## src/rtl/rgbw_sotp_pkg.sv

```systemverilog
// Shared types and default timing for the RGBW single-wire LED stream generator.
package rgbw_sotp_pkg;

   typedef enum logic [1:0] {
      IDLE    = 2'd0,
      HIGH    = 2'd1,
      LOW     = 2'd2,
      STR_RST = 2'd3
   } state_t;

   localparam int DEF_T0H         = 16;
   localparam int DEF_T0L         = 74;
   localparam int DEF_T1H         = 45;
   localparam int DEF_T1L         = 45;
   localparam int DEF_STR_RST     = 7681;
   localparam int DEF_COUNTER_MAX = 7800;

endpackage

```

## src/rtl/rgbw_bit_timer.sv

```systemverilog
// Loadable down-counter; o_done is high while the count sits at zero.
module rgbw_bit_timer #(
   parameter int               WIDTH   = 13,
   parameter logic [WIDTH-1:0] RST_VAL = '0
) (
   input  logic             clk,
   input  logic             rst,
   input  logic             i_load,
   input  logic [WIDTH-1:0] i_load_val,
   output logic             o_done
);

   logic [WIDTH-1:0] r_cnt;

   always_ff @(posedge clk) begin
      if (!rst)
         r_cnt <= RST_VAL;
      else if (i_load)
         r_cnt <= i_load_val;
      else if (r_cnt != '0)
         r_cnt <= r_cnt - 1'b1;
   end

   assign o_done = (r_cnt == '0);

endmodule

```

## src/rtl/rgbw_sotp_gen.sv

```systemverilog
// Serialises FIFO words MSB-first as RGBW LED pulses, with frame latch handling.
// Define RGBW_SOTP_INVERT_EN to invert out_sig for inverting level shifters.
module rgbw_sotp_gen
   import rgbw_sotp_pkg::*;
#(
   parameter int DATA_SIZE        = 32,
   parameter int WORD_BITS        = 32,
   parameter int RGBW_T0H         = DEF_T0H,
   parameter int RGBW_T0L         = DEF_T0L,
   parameter int RGBW_T1H         = DEF_T1H,
   parameter int RGBW_T1L         = DEF_T1L,
   parameter int RGBW_STR_RST     = DEF_STR_RST,
   parameter int PIXELS_PER_FRAME = 0,
   parameter int COUNTER_MAX      = DEF_COUNTER_MAX
) (
   input  logic                 clk,
   input  logic                 rst,
   input  logic                 in_rd_fifo_empty,
   input  logic [DATA_SIZE-1:0] in_rd_fifo_data,
   output logic                 out_rd_fifo_en,
   output logic                 out_sig,
   output logic                 out_busy,
   output logic                 out_underrun
);

   localparam int TW  = $clog2(COUNTER_MAX + 1);
   localparam int PCW = (PIXELS_PER_FRAME == 0) ? 1 : $clog2(PIXELS_PER_FRAME + 1);
   localparam int BCW = (WORD_BITS <= 1) ? 1 : $clog2(WORD_BITS);

   // Timer counts down to zero inclusive, so each phase loads length-1.
   localparam logic [TW-1:0] L_T0H = TW'(RGBW_T0H - 1);
   localparam logic [TW-1:0] L_T0L = TW'(RGBW_T0L - 1);
   localparam logic [TW-1:0] L_T1H = TW'(RGBW_T1H - 1);
   localparam logic [TW-1:0] L_T1L = TW'(RGBW_T1L - 1);
   localparam logic [TW-1:0] L_STR = TW'(RGBW_STR_RST - 1);

   state_t                 r_state;
   state_t                 w_state_nxt;
   logic [WORD_BITS-1:0]   r_shift;
   logic [BCW-1:0]         r_bit_idx;
   logic [PCW-1:0]         r_pix;
   logic                   r_underrun;

   logic                   w_tmr_load;
   logic [TW-1:0]          w_tmr_val;
   logic                   w_tmr_done;
   logic                   w_pop;
   logic                   w_shift_step;
   logic                   w_pix_inc;
   logic                   w_pix_clr;
   logic                   w_underrun_nxt;
   logic [WORD_BITS-1:0]   w_word_in;
   logic [WORD_BITS-1:0]   w_shift_sh;
   logic [PCW-1:0]         w_pix_inc_val;
   logic                   w_frame_done;
   logic                   w_sig;
   logic                   w_unused_data;

   assign w_word_in     = in_rd_fifo_data[WORD_BITS-1:0];
   assign w_unused_data = ^in_rd_fifo_data;
   assign w_shift_sh    = r_shift << 1;
   assign w_pix_inc_val = r_pix + 1'b1;
   assign w_frame_done  = (PIXELS_PER_FRAME != 0) && (w_pix_inc_val == PCW'(PIXELS_PER_FRAME));

   rgbw_bit_timer #(
      .WIDTH   (TW),
      .RST_VAL (L_STR)
   ) u_timer (
      .clk        (clk),
      .rst        (rst),
      .i_load     (w_tmr_load),
      .i_load_val (w_tmr_val),
      .o_done     (w_tmr_done)
   );

   always_comb begin
      w_state_nxt    = r_state;
      w_tmr_load     = 1'b0;
      w_tmr_val      = L_STR;
      w_pop          = 1'b0;
      w_shift_step   = 1'b0;
      w_pix_inc      = 1'b0;
      w_pix_clr      = 1'b0;
      w_underrun_nxt = 1'b0;
      case (r_state)
         IDLE: begin
            if (!in_rd_fifo_empty) begin
               w_pop       = 1'b1;
               w_state_nxt = HIGH;
               w_tmr_load  = 1'b1;
               w_tmr_val   = w_word_in[WORD_BITS-1] ? L_T1H : L_T0H;
            end
         end
         HIGH: begin
            if (w_tmr_done) begin
               w_state_nxt = LOW;
               w_tmr_load  = 1'b1;
               w_tmr_val   = r_shift[WORD_BITS-1] ? L_T1L : L_T0L;
            end
         end
         LOW: begin
            if (w_tmr_done) begin
               if (r_bit_idx != '0) begin
                  w_shift_step = 1'b1;
                  w_state_nxt  = HIGH;
                  w_tmr_load   = 1'b1;
                  w_tmr_val    = w_shift_sh[WORD_BITS-1] ? L_T1H : L_T0H;
               end else begin
                  // Word boundary: frame end wins over a waiting word.
                  w_pix_inc = 1'b1;
                  if (w_frame_done) begin
                     w_state_nxt = STR_RST;
                     w_tmr_load  = 1'b1;
                     w_tmr_val   = L_STR;
                  end else if (!in_rd_fifo_empty) begin
                     w_pop       = 1'b1;
                     w_state_nxt = HIGH;
                     w_tmr_load  = 1'b1;
                     w_tmr_val   = w_word_in[WORD_BITS-1] ? L_T1H : L_T0H;
                  end else begin
                     w_state_nxt    = STR_RST;
                     w_tmr_load     = 1'b1;
                     w_tmr_val      = L_STR;
                     w_underrun_nxt = (PIXELS_PER_FRAME != 0);
                  end
               end
            end
         end
         STR_RST: begin
            if (w_tmr_done) begin
               w_pix_clr   = 1'b1;
               w_state_nxt = IDLE;
            end
         end
         default: begin
            w_state_nxt = STR_RST;
            w_tmr_load  = 1'b1;
            w_tmr_val   = L_STR;
         end
      endcase
   end

   always_ff @(posedge clk) begin
      if (!rst) begin
         r_state    <= STR_RST;
         r_shift    <= '0;
         r_bit_idx  <= '0;
         r_pix      <= '0;
         r_underrun <= 1'b0;
      end else begin
         r_state    <= w_state_nxt;
         r_underrun <= w_underrun_nxt;
         if (w_pop) begin
            r_shift   <= w_word_in;
            r_bit_idx <= BCW'(WORD_BITS - 1);
         end else if (w_shift_step) begin
            r_shift   <= w_shift_sh;
            r_bit_idx <= r_bit_idx - 1'b1;
         end
         if (w_pix_clr)
            r_pix <= '0;
         else if (w_pix_inc)
            r_pix <= w_pix_inc_val;
      end
   end

   assign w_sig          = (r_state == HIGH);
   assign out_busy       = (r_state != IDLE);
   assign out_rd_fifo_en = w_pop;
   assign out_underrun   = r_underrun;

`ifdef RGBW_SOTP_INVERT_EN
   assign out_sig = ~w_sig;
`else
   assign out_sig = w_sig;
`endif

endmodule
```

## config.mk

```make
export PLATFORM = asap7
export DESIGN_NAME = rgbw_sotp_gen
export DESIGN_NICKNAME = d
export VERILOG_FILES = /design/src/rtl/rgbw_sotp_pkg.sv /design/src/rtl/rgbw_bit_timer.sv /design/src/rtl/rgbw_sotp_gen.sv
export SDC_FILE = /design/constraint.sdc
export NUM_CORES = 1
export LEC_CHECK = 0
export BUFFER_PORTS_ARGS = -buffer_cell BUFx2_ASAP7_75t_R
export CAP_MARGIN = 25
export CORE_MARGIN = 2
export CORE_UTILIZATION = 40
export CORNER = TC
export CTS_CLUSTER_DIAMETER = 25
export CTS_CLUSTER_SIZE = 24
export DETAILED_ROUTE_END_ITERATION = 6
export PLACE_DENSITY = 0.62
export SYNTH_ARGS = -nofsm -noshare
export SYNTH_HDL_FRONTEND = slang
export SYNTH_HIERARCHICAL = 1
export SYNTH_MINIMUM_KEEP_SIZE = 0
export SYNTH_SLANG_ARGS = --single-unit
```

## constraint.sdc

```tcl
# times in ps, capacitances in fF
create_clock -name clk -period 380 [get_ports clk]
set_input_delay 57 -clock clk [delete_from_list [all_inputs] [get_ports clk]]
set_output_delay 57 -clock clk [all_outputs]
set_load 2 [all_outputs]
```

After elaboration in Yosys (flattened, before gate mapping)

Index checks and enable logic that the tools add are counted.
Widths: inputs -> output; s select.

Output and inout bits: 4
Register bits after elaboration: 52
Word-level logic and storage cells: 52
Input bits: 35

Reductions and logical operators: 9
Muxes and demuxes: 30
Equal/unequal tests: 7
$add $sub $neg: 2

Operators with widths:

| operator              | number |
|---|---|
| $mux 13               | 6 |
| $mux 32               | 2 |
| $pmux 13 s3           | 1 |
| $logic_not 13->1      | 1 |
| $reduce_bool 13->1    | 1 |
| $sub 13x1->13 const B | 1 |
| $mux 2                | 6 |
| $mux 6                | 2 |
| $mux 5                | 2 |
| $pmux 2 s4            | 1 |
| $mux 1                | 7 |
| $mux 7                | 1 |
| $ne 2x1->1 const B    | 3 |
| $reduce_bool 2->1     | 3 |
| $reduce_bool 5->1     | 1 |
| $sub 5x1->5 const B   | 1 |
| $eq 2x2->1 const B    | 2 |
| $pmux 1 s2            | 2 |
| $reduce_and 4->1      | 1 |
| $eq 2x1->1 const B    | 1 |
| $logic_not 2->1       | 1 |
| $ne 2x2->1 const B    | 1 |
| $reduce_or 2->1       | 1 |

Depth between registers and ports, before layout

Gate-level depths: netlist of the first run.

Depth in word-level cells: 6
Gate-level depth with buffers: 12
Gate-level depth less buffers: 8

Cells and area by module

Netlist of the first run, hierarchy kept.

By module, submodules not included:

| module         | area each (um^2) | times used | cells an instance | sequential area each (um^2) |
|---|---|---|---|---|
| rgbw_sotp_gen  | 37.544           | 1          | 290               | 11.372 |
| rgbw_bit_timer | 10.250           | 1          | 69                | 3.791 |

Worst setup path before layout of the first run

No wires, ideal clock.

Path kind: register to register
Start: register u_timer.r_cnt[0]
End: register u_timer.r_cnt[3]
Required time: 359.5 ps
Path buffers: 6
Stages on the path, launching flop included: 12
Arrival time: 382.7 ps
Setup time: 20.5 ps
Period minus slack after synthesis: 403.2 ps
Path slack: -23.2 ps
Path through: DFFHQNx1 -> AND4x1 -> BUFx6f -> AND4x1 -> BUFx6f -> BUFx2 -> AND3x1 -> AO21x1 -> BUFx2 -> BUFx2 -> BUFx2 -> AO32x1

Longest elaborated chain between the ends: 4
Elaborated cells on any way between the ends: 11
Classes of those cells: add/sub (1); mux (7); reduce/logical (3)

RTL lines:

| what                                                | line                 | text |
|---|---|---|
| from (decl)                                         | rgbw_bit_timer.sv:13 | `logic [WIDTH-1:0] r_cnt;` |
| from (signal assigned)                              | rgbw_bit_timer.sv:19 | `r_cnt <= i_load_val;` |
| from (signal assigned)                              | rgbw_bit_timer.sv:21 | `r_cnt <= r_cnt - 1'b1;` |
| $logic_not 13->1 *                                  | rgbw_bit_timer.sv:24 | `assign o_done = (r_cnt == '0);` |
| via w_tmr_done                                      | rgbw_sotp_gen.sv:46  | `logic w_tmr_done;` |
| $mux 1 *                                            | rgbw_sotp_gen.sv:95  | `if (w_tmr_done) begin` |
| $pmux 1 s2 *                                        | rgbw_sotp_gen.sv:85  | `case (r_state)` |
| via w_tmr_load                                      | rgbw_sotp_gen.sv:44  | `logic w_tmr_load;` |
| $mux 13 / $reduce_bool 2->1 (equally long branches) | --                   |  |

Mark *: on every way through the listed nets, which the timed path passes. The rest lies on a longest branch. The select of a mux whose other input is x is not followed.
A chain may end at the register's enable or synchronous reset.

Worst setup path after layout of the first run

Start: register u_timer.r_cnt[7]
End: output out_rd_fifo_en

Longest elaborated chain between the ends: 3

RTL lines:

| what             | line                 | text |
|---|---|---|
| $logic_not 13->1 | rgbw_bit_timer.sv:24 |  |
| via w_tmr_done   | rgbw_sotp_gen.sv:46  |  |
| $mux 1           | rgbw_sotp_gen.sv:102 | `if (w_tmr_done) begin` |
| $pmux 1 s2       | rgbw_sotp_gen.sv:85  |  |
| to (decl)        | rgbw_sotp_gen.sv:20  | `output logic out_rd_fifo_en,` |

The timed path passes the listed nets, and every way through them passes these cells.

==> reports/metrics.csv, run 1 <==
stage;metric;value;unit
status;status;complete, no violations;
detailed_routing;drt_iter0_drc;88;
detailed_routing;firstDrtPassIters;3;
synth;synth_area_leaders;DFFHQNx1 (32%), OA21x2 (15%), OA31x2 (14%);
synth;synth.most_common_cell;OA21x2;
global_routing;grt_pass1_wl;1470;um
layout;drive_above_1_share;50.0;%
synth;yosysUniqueCellTypes;33;
detailed_routing;wl_per_cell;1.99;um
detailed_routing;wl_m3;440;um
global_routing;grt_max_degree;36;
floorplanning;io_pins;39;
floorplanning;initial_core_util;41.8;%
clock_tree;clockRootBuffer;BUFx4;
detailed_routing;drc_errors;0;
min_path;hold_path_class;in2reg;
clock_tree;cts_tree;done;
detailed_routing;wl_m2;396;um
clock_tree;htree_levels;2;
critical_path;cp_max_fo;5;
flow_run;cap_violations;0;
sta;hold_viol_final;0;
clock_tree;ctsHoldBuffers;0;
layout;nets;424;
sta;finClkSkew;6.83;ps
synth;synth.avg_cell_area;0.133;um^2
synth;ys_warn_count;33;
synth;ys_async_sr_fraction;0;%
synth;synth_top_cell_area_share;31.7;%
floorplanning;row_count;39;
sta;rsz0062_at_grt;false;
sta;period_minus_slack;364;ps
floorplanning;die_w;14.9;um
sta;fmax;2750;MHz
synth;synthTopCellsByCount;OA21x2 (68), DFFHQNx1 (52), INVx1 (44), AND3x1 (41), OA31x2 (31);
global_routing;grt_pass1_vias;3036;
synth;synthFlopType;DFFHQNx1;
sta;slew_headroom;63.4;%
floorplanning;dieArea;223;um^2
detailed_routing;ant_nets;0;
synth;yosysSeqAreaShare;31.7;%
critical_path;endpoint_kind;output port;
floorplanning;die_height;14.9;um
detailed_routing;m4_wirelength;70;um
critical_path;path_class;reg2out;
sta;setup_viol;0;
clock_tree;cts_buffer_depth;2;
sta;fin_setup_tns;0;ps
clock_tree;cts_buffers;5;
critical_path;start_kind;flop;
power;finalPower;0.356;mW
synth;synthCells;359;
power;static-leakage-power;52.6;nW
floorplanning;coreArea;114;um^2
global_routing;grt_overflow;0;
layout;fin_cells;468;
power;peakVddDrop;3200;uV
place;gp_congestion;0.544;
layout;area_delta_synth_final;10.6;%
detailed_routing;via_count;3282;
sta;maxSlewViolCount;0;
place;dp.cells;453;
synth;synth_area;47.8;um^2
clock_tree;clock_sinks;52;
detailed_routing;drt_wl_total;930;um
detailed_routing;vias_per_cell;7.01;
layout;num_antenna_cells;0;
clock_tree;path_clk_slew;35;ps
synth;synth_top_cell_by_area;DFFHQNx1;
sta;worst_pin_slew;117;ps
power;power_density;6730;mW/mm^2
clock_tree;clk_latency;62;ps
critical_path;critPathRequiredTime;323;ps
synth;synth-seq-cells;52;
place;dp_hpwl;628;um
critical_path;critPathArrivalTime;307;ps
sta;period_share;95.7;%
place;numPortBuffers;37;
global_routing;grtUsageTotal;4.89;%
-- stage by stage --
step	hold WS [ps]	setup WS, ps	area (um^2)	util, %
detailed placement	63.9	30.5	50.9	44.6
CTS	29.3	6.96	52.7	46.1
finish	27.3	16.3	52.8	46.2
global placement	62.4	33.4	50.9	44.6
floorplan	59.4	0.429	48.0	-
global route	25.2	3.68	52.8	46.2
-- layout by cell type, fill, tap and decap left out, types with 3 or more instances in the layout --
cell      instances
OA21x2           68
DFFHQNx1         52
INVx1            44
AND3x1           41
BUFx2            36
OA31x2           31
BUFx3            17
AND2x2            8
AO32x1            8
XNOR2x2           8
AOI21x1           7
AND4x1            6
NAND2x1           6
BUFx4             5
AO21x1            4
AO221x1           4
OR3x1             4
TIELOx1           4
AND5x1            3
OAI21x1           3
OR2x2             3
BUFx6f            3
-- worst max-delay path: stages (launching register included) --
cell and delay [ps]:
DFFHQNx1 61, AND4x2 45, AND4x1 36, AND4x1 38, AO21x2 26, AND2x4 21
BUFx3 19
-- metal layers --
layer / global-route usage, % / share of wire [%] / vias to the layer above
M7: 0 / 0 / -
M4: 2.29 / 7.5 / 23
M1: - / - / 1328
M6: 0 / 0 / 0
M3: 9.34 / 47 / 130
M5: 1.23 / 2.5 / 0
M2: 10.9 / 43 / 1801
-- flip-flops by register name, summed over array words and instances, names as in the netlist --
name,cells
r_shift,32
u_timer/r_cnt,13
r_bit_idx,5
r_state,2
-- timing repair --
item,4_1_cts,5_1_grt
setup buffers,6,1
pin swaps,0,2
gates cloned,0,0
gates resized for setup,0,2
endpoints found under the setup margin,1,1
-- final timing paths --
| check | startpoint | to | slack, ps | depth (start not counted) |
|---|---|---|---|---|
| worst max-delay path | u_timer/r_cnt[7] | out_rd_fifo_en | 16 | 6 |
| worst min-delay path | in_rd_fifo_data[1] | r_shift[1] | 27 | 3 |
| worst max register to register | u_timer/r_cnt[7] | r_shift[8] | 36 | 8 |
| worst min register to register | r_shift[31] | r_shift[31] | 64 | 1 |
-- kinds of logic (layout without fill, tap and decap cells) --
kind of cell,after synthesis,count (layout),share of synthesized area (%)
xor gates and xnor gates,10,10,3.36
DFF,52,52,31.7
AOI/OAI and AO/OA,133,133,37.6
and+or+nand+nor,82,82,16.4
other,1,4,0.0915
buffers and inverters,81,109,10.9
-- report_power, final --
group	total, mW	internal, mW	switching [mW]
clock network	0.117	0.0622	0.0550
logic	0.0609	0.0347	0.0261
registers	0.178	0.173	0.00508
total	0.356	0.269	0.0861
-- cell type report --
class | instances | area [um^2]
clock inverter | 1 | 0.0729
multi-input combinational | 225 | 27.5
sequential | 52 | 15.2
clock buffer | 7 | 1.15
tie | 4 | 0.175
timing repair buffer | 56 | 4.55
fill | 592 | 61.5
inverter | 45 | 1.98
tap | 78 | 2.27
Power figures use the tool's default switching activity.
==> run 2: changes to the inputs <==
--- a/config.mk
+++ b/config.mk
@@ -7,7 +7,6 @@
 export LEC_CHECK = 0
 export BUFFER_PORTS_ARGS = -buffer_cell BUFx2_ASAP7_75t_R
 export CAP_MARGIN = 25
-export CORE_MARGIN = 2
 export CORE_UTILIZATION = 40
 export CORNER = TC
 export CTS_CLUSTER_DIAMETER = 25
==> reports/metrics.csv, run 2 (synthesis gave the netlist of run 1 again) <==
stage;metric;value;unit;change
status;status;complete, no violations;;
place;gp_congestion;0.551;;+1.2%
detailed_routing;wl_m3;400;um;-9.1%
global_routing;grtUsageTotal;6.45;%;+1.6 points
detailed_routing;ant_nets;0;;unchanged
sta;period_minus_slack;368;ps;+4.12 ps
critical_path;path_class;reg2out;;
sta;maxSlewViolCount;0;;unchanged
detailed_routing;routed.top_layer;M5;;
power;peakVddDrop;2430;uV;-24%
layout;nets;434;;+2.4%
place;numPortBuffers;37;;unchanged
global_routing;grt_max_degree;27;;-25%
place;dp_hpwl;588;um;-6.4%
critical_path;worstRegToRegCells;8;;unchanged
global_routing;grt_overflow;0;;unchanged
detailed_routing;drt_wl_total;873;um;-6.1%
detailed_routing;drc_errors;0;;unchanged
clock_tree;clockRootBuffer;BUFx4;;
layout;drive_above_1_share;51.4;%;+1.4 points
critical_path;regToRegSetupSlack;18;ps;-18 ps
sta;worst_pin_slew;116;ps;-1.40 ps
detailed_routing;vias_per_cell;6.96;;-0.75%
critical_path;critPathRequiredTime;323;ps;about the same
layout;largest_reg_flops;32;;unchanged
layout;num_antenna_cells;0;;unchanged
layout;final_common_cell;OA21x2;;
critical_path;reg2reg_to;u_timer/r_cnt[9];;
critical_path;cp_max_fo;4;;-1
clock_tree;path_clk_slew;29;ps;-5 ps
detailed_routing;wl_per_cell;1.82;um;-8.3%
sta;period_share;96.8;%;+1.1 points
floorplanning;row_count;40;;+2.6%
clock_tree;clock_sinks;52;;unchanged
clock_tree;htree_levels;2;;unchanged
power;finalPower;0.336;mW;-5.4%
clock_tree;cts_buffers;5;;unchanged
detailed_routing;m4_wirelength;71;um;+1.4%
floorplanning;coreArea;117;um^2;+2.6%
critical_path;r2r-start;u_timer/r_cnt[0];;
floorplanning;die_w;12.9;um;-13%
power;static-leakage-power;53.5;nW;+1.7%
sta;fmax;2720;MHz;-1.1%
sta;rsz0062_at_grt;false;;
sta;hold_viol_final;0;;unchanged
critical_path;crit_path_end;out_rd_fifo_en;;
floorplanning;initial_core_util;40.8;%;-1.0 points
clock_tree;cts_tree;done;;
critical_path;critPathArrivalTime;311;ps;+4 ps
sta;finClkSkew;4.04;ps;-2.80 ps
min_path;hold_path_class;in2reg;;
layout;top_register;r_shift;;
critical_path;start_kind;flop;;
sta;fin_setup_tns;0;ps;unchanged
clock_tree;cts_buffer_depth;2;;unchanged
sta;slew_headroom;63.8;%;+0.44 points
layout;area_delta_synth_final;11.6;%;
detailed_routing;drt_iter0_drc;72;;-18%
detailed_routing;wl_m2;384;um;-3.0%
floorplanning;die_height;12.9;um;-13%
detailed_routing;via_count;3334;;+1.6%
flow_run;cap_violations;0;;unchanged
sta;setup_viol;0;;unchanged
critical_path;crit_start;u_timer/r_cnt[0];;
floorplanning;dieArea;167;um^2;-25%
floorplanning;io_pins;39;;unchanged
detailed_routing;firstDrtPassIters;3;;unchanged
clock_tree;ctsHoldBuffers;0;;unchanged
layout;reg.largest.list;r_shift: 32 flops, u_timer/r_cnt: 13 flops, r_bit_idx: 5 flops;;
layout;mostFrequentLayoutCells;OA21x2 (68), DFFHQNx1 (52), INVx1 (44);;
global_routing;grt_pass1_vias;3119;;+2.7%
global_routing;grt_pass1_wl;1440;um;-2.4%
power;power_density;6310;mW/mm^2;-6.3%
critical_path;endpoint_kind;output port;;
clock_tree;clk_latency;59;ps;-3 ps
run 2: cell types whose count changed in the layout (fill, tap and decap cells not counted):
| cell | previous run | this run |
|---|---|---|
| BUFx3 | 17 | 25 |
| BUFx24 | 1 | 0 |
| INVx3 | 1 | 0 |
| BUFx2 | 36 | 38 |
| AND2x2 | 8 | 9 |
| AND2x4 | 1 | 0 |
| BUFx6f | 3 | 4 |
| AND4x1 | 6 | 5 |
| AND4x2 | 2 | 3 |
run 2: stage by stage:
step / util [%] / instance area (um^2) / setup slack [ps] / hold WS (ps) / cells
after CTS: 45.3 / 53.1 / 8.12 / 30.5 / 476
after detailed placement: 44.1 / 51.7 / 5.67 / 63.1 / 462
final: 45.5 / 53.3 / 12.2 / 32.3 / 479
after floorplan: - / 48.0 / 0.429 / 59.4 / 362
after global placement: 44.1 / 51.7 / 10.4 / 63.6 / 462
after global routing: 45.5 / 53.3 / 1.95 / 29.3 / 479
run 2: where the power goes:
group / switching (mW) / internal [mW] / total, mW
logic: 0.0294 / 0.0419 / 0.0713
clock network: 0.0509 / 0.0377 / 0.0886
registers: 0.00389 / 0.173 / 0.177
total: 0.0842 / 0.252 / 0.336
run 2: critical path, cell delays in order (launching register included):
cell	delay, ps
DFFHQNx1	59
AND4x1	39
AND4x2	40
AND4x1	38
AO21x2	25
AND2x2	25
BUFx2	23
run 2: layout make-up:
type / instances / area, um^2
clock buffer: 7 / 0.787
fill: 581 / 63.9
inverter: 45 / 1.98
multi-input combinational: 225 / 27.4
sequential: 52 / 15.2
tap: 80 / 2.33
tie: 4 / 0.175
timing repair buffer: 66 / 5.47
run 2: routing by layer:
| metal | vias to the layer above | global-route usage [%] |
|---|---|---|
| M7 | - | 0 |
| M4 | 24 | 2.07 |
| M1 | 1347 | - |
| M2 | 1817 | 16.1 |
| M6 | 0 | 0 |
| M3 | 146 | 11.9 |
| M5 | 0 | 1.54 |
run 2: how the worst min path moves through the flow:
stage                                   start           to  slack (ps)  depth (start not counted)
after floorplan                   r_shift[31]  r_shift[31]          59                          1
after global placement            r_shift[31]  r_shift[31]          64                          1
after detailed placement          r_shift[31]  r_shift[31]          63                          1
after CTS                 in_rd_fifo_data[18]  r_shift[18]          31                          3
after global routing      in_rd_fifo_data[18]  r_shift[18]          29                          3
final                     in_rd_fifo_data[18]  r_shift[18]          32                          3
run 2: repair_timing:
item,4_1_cts,5_1_grt
resized for setup,1,0
pin swaps,1,1
setup buffers,7,3
endpoints found under the setup margin,1,1
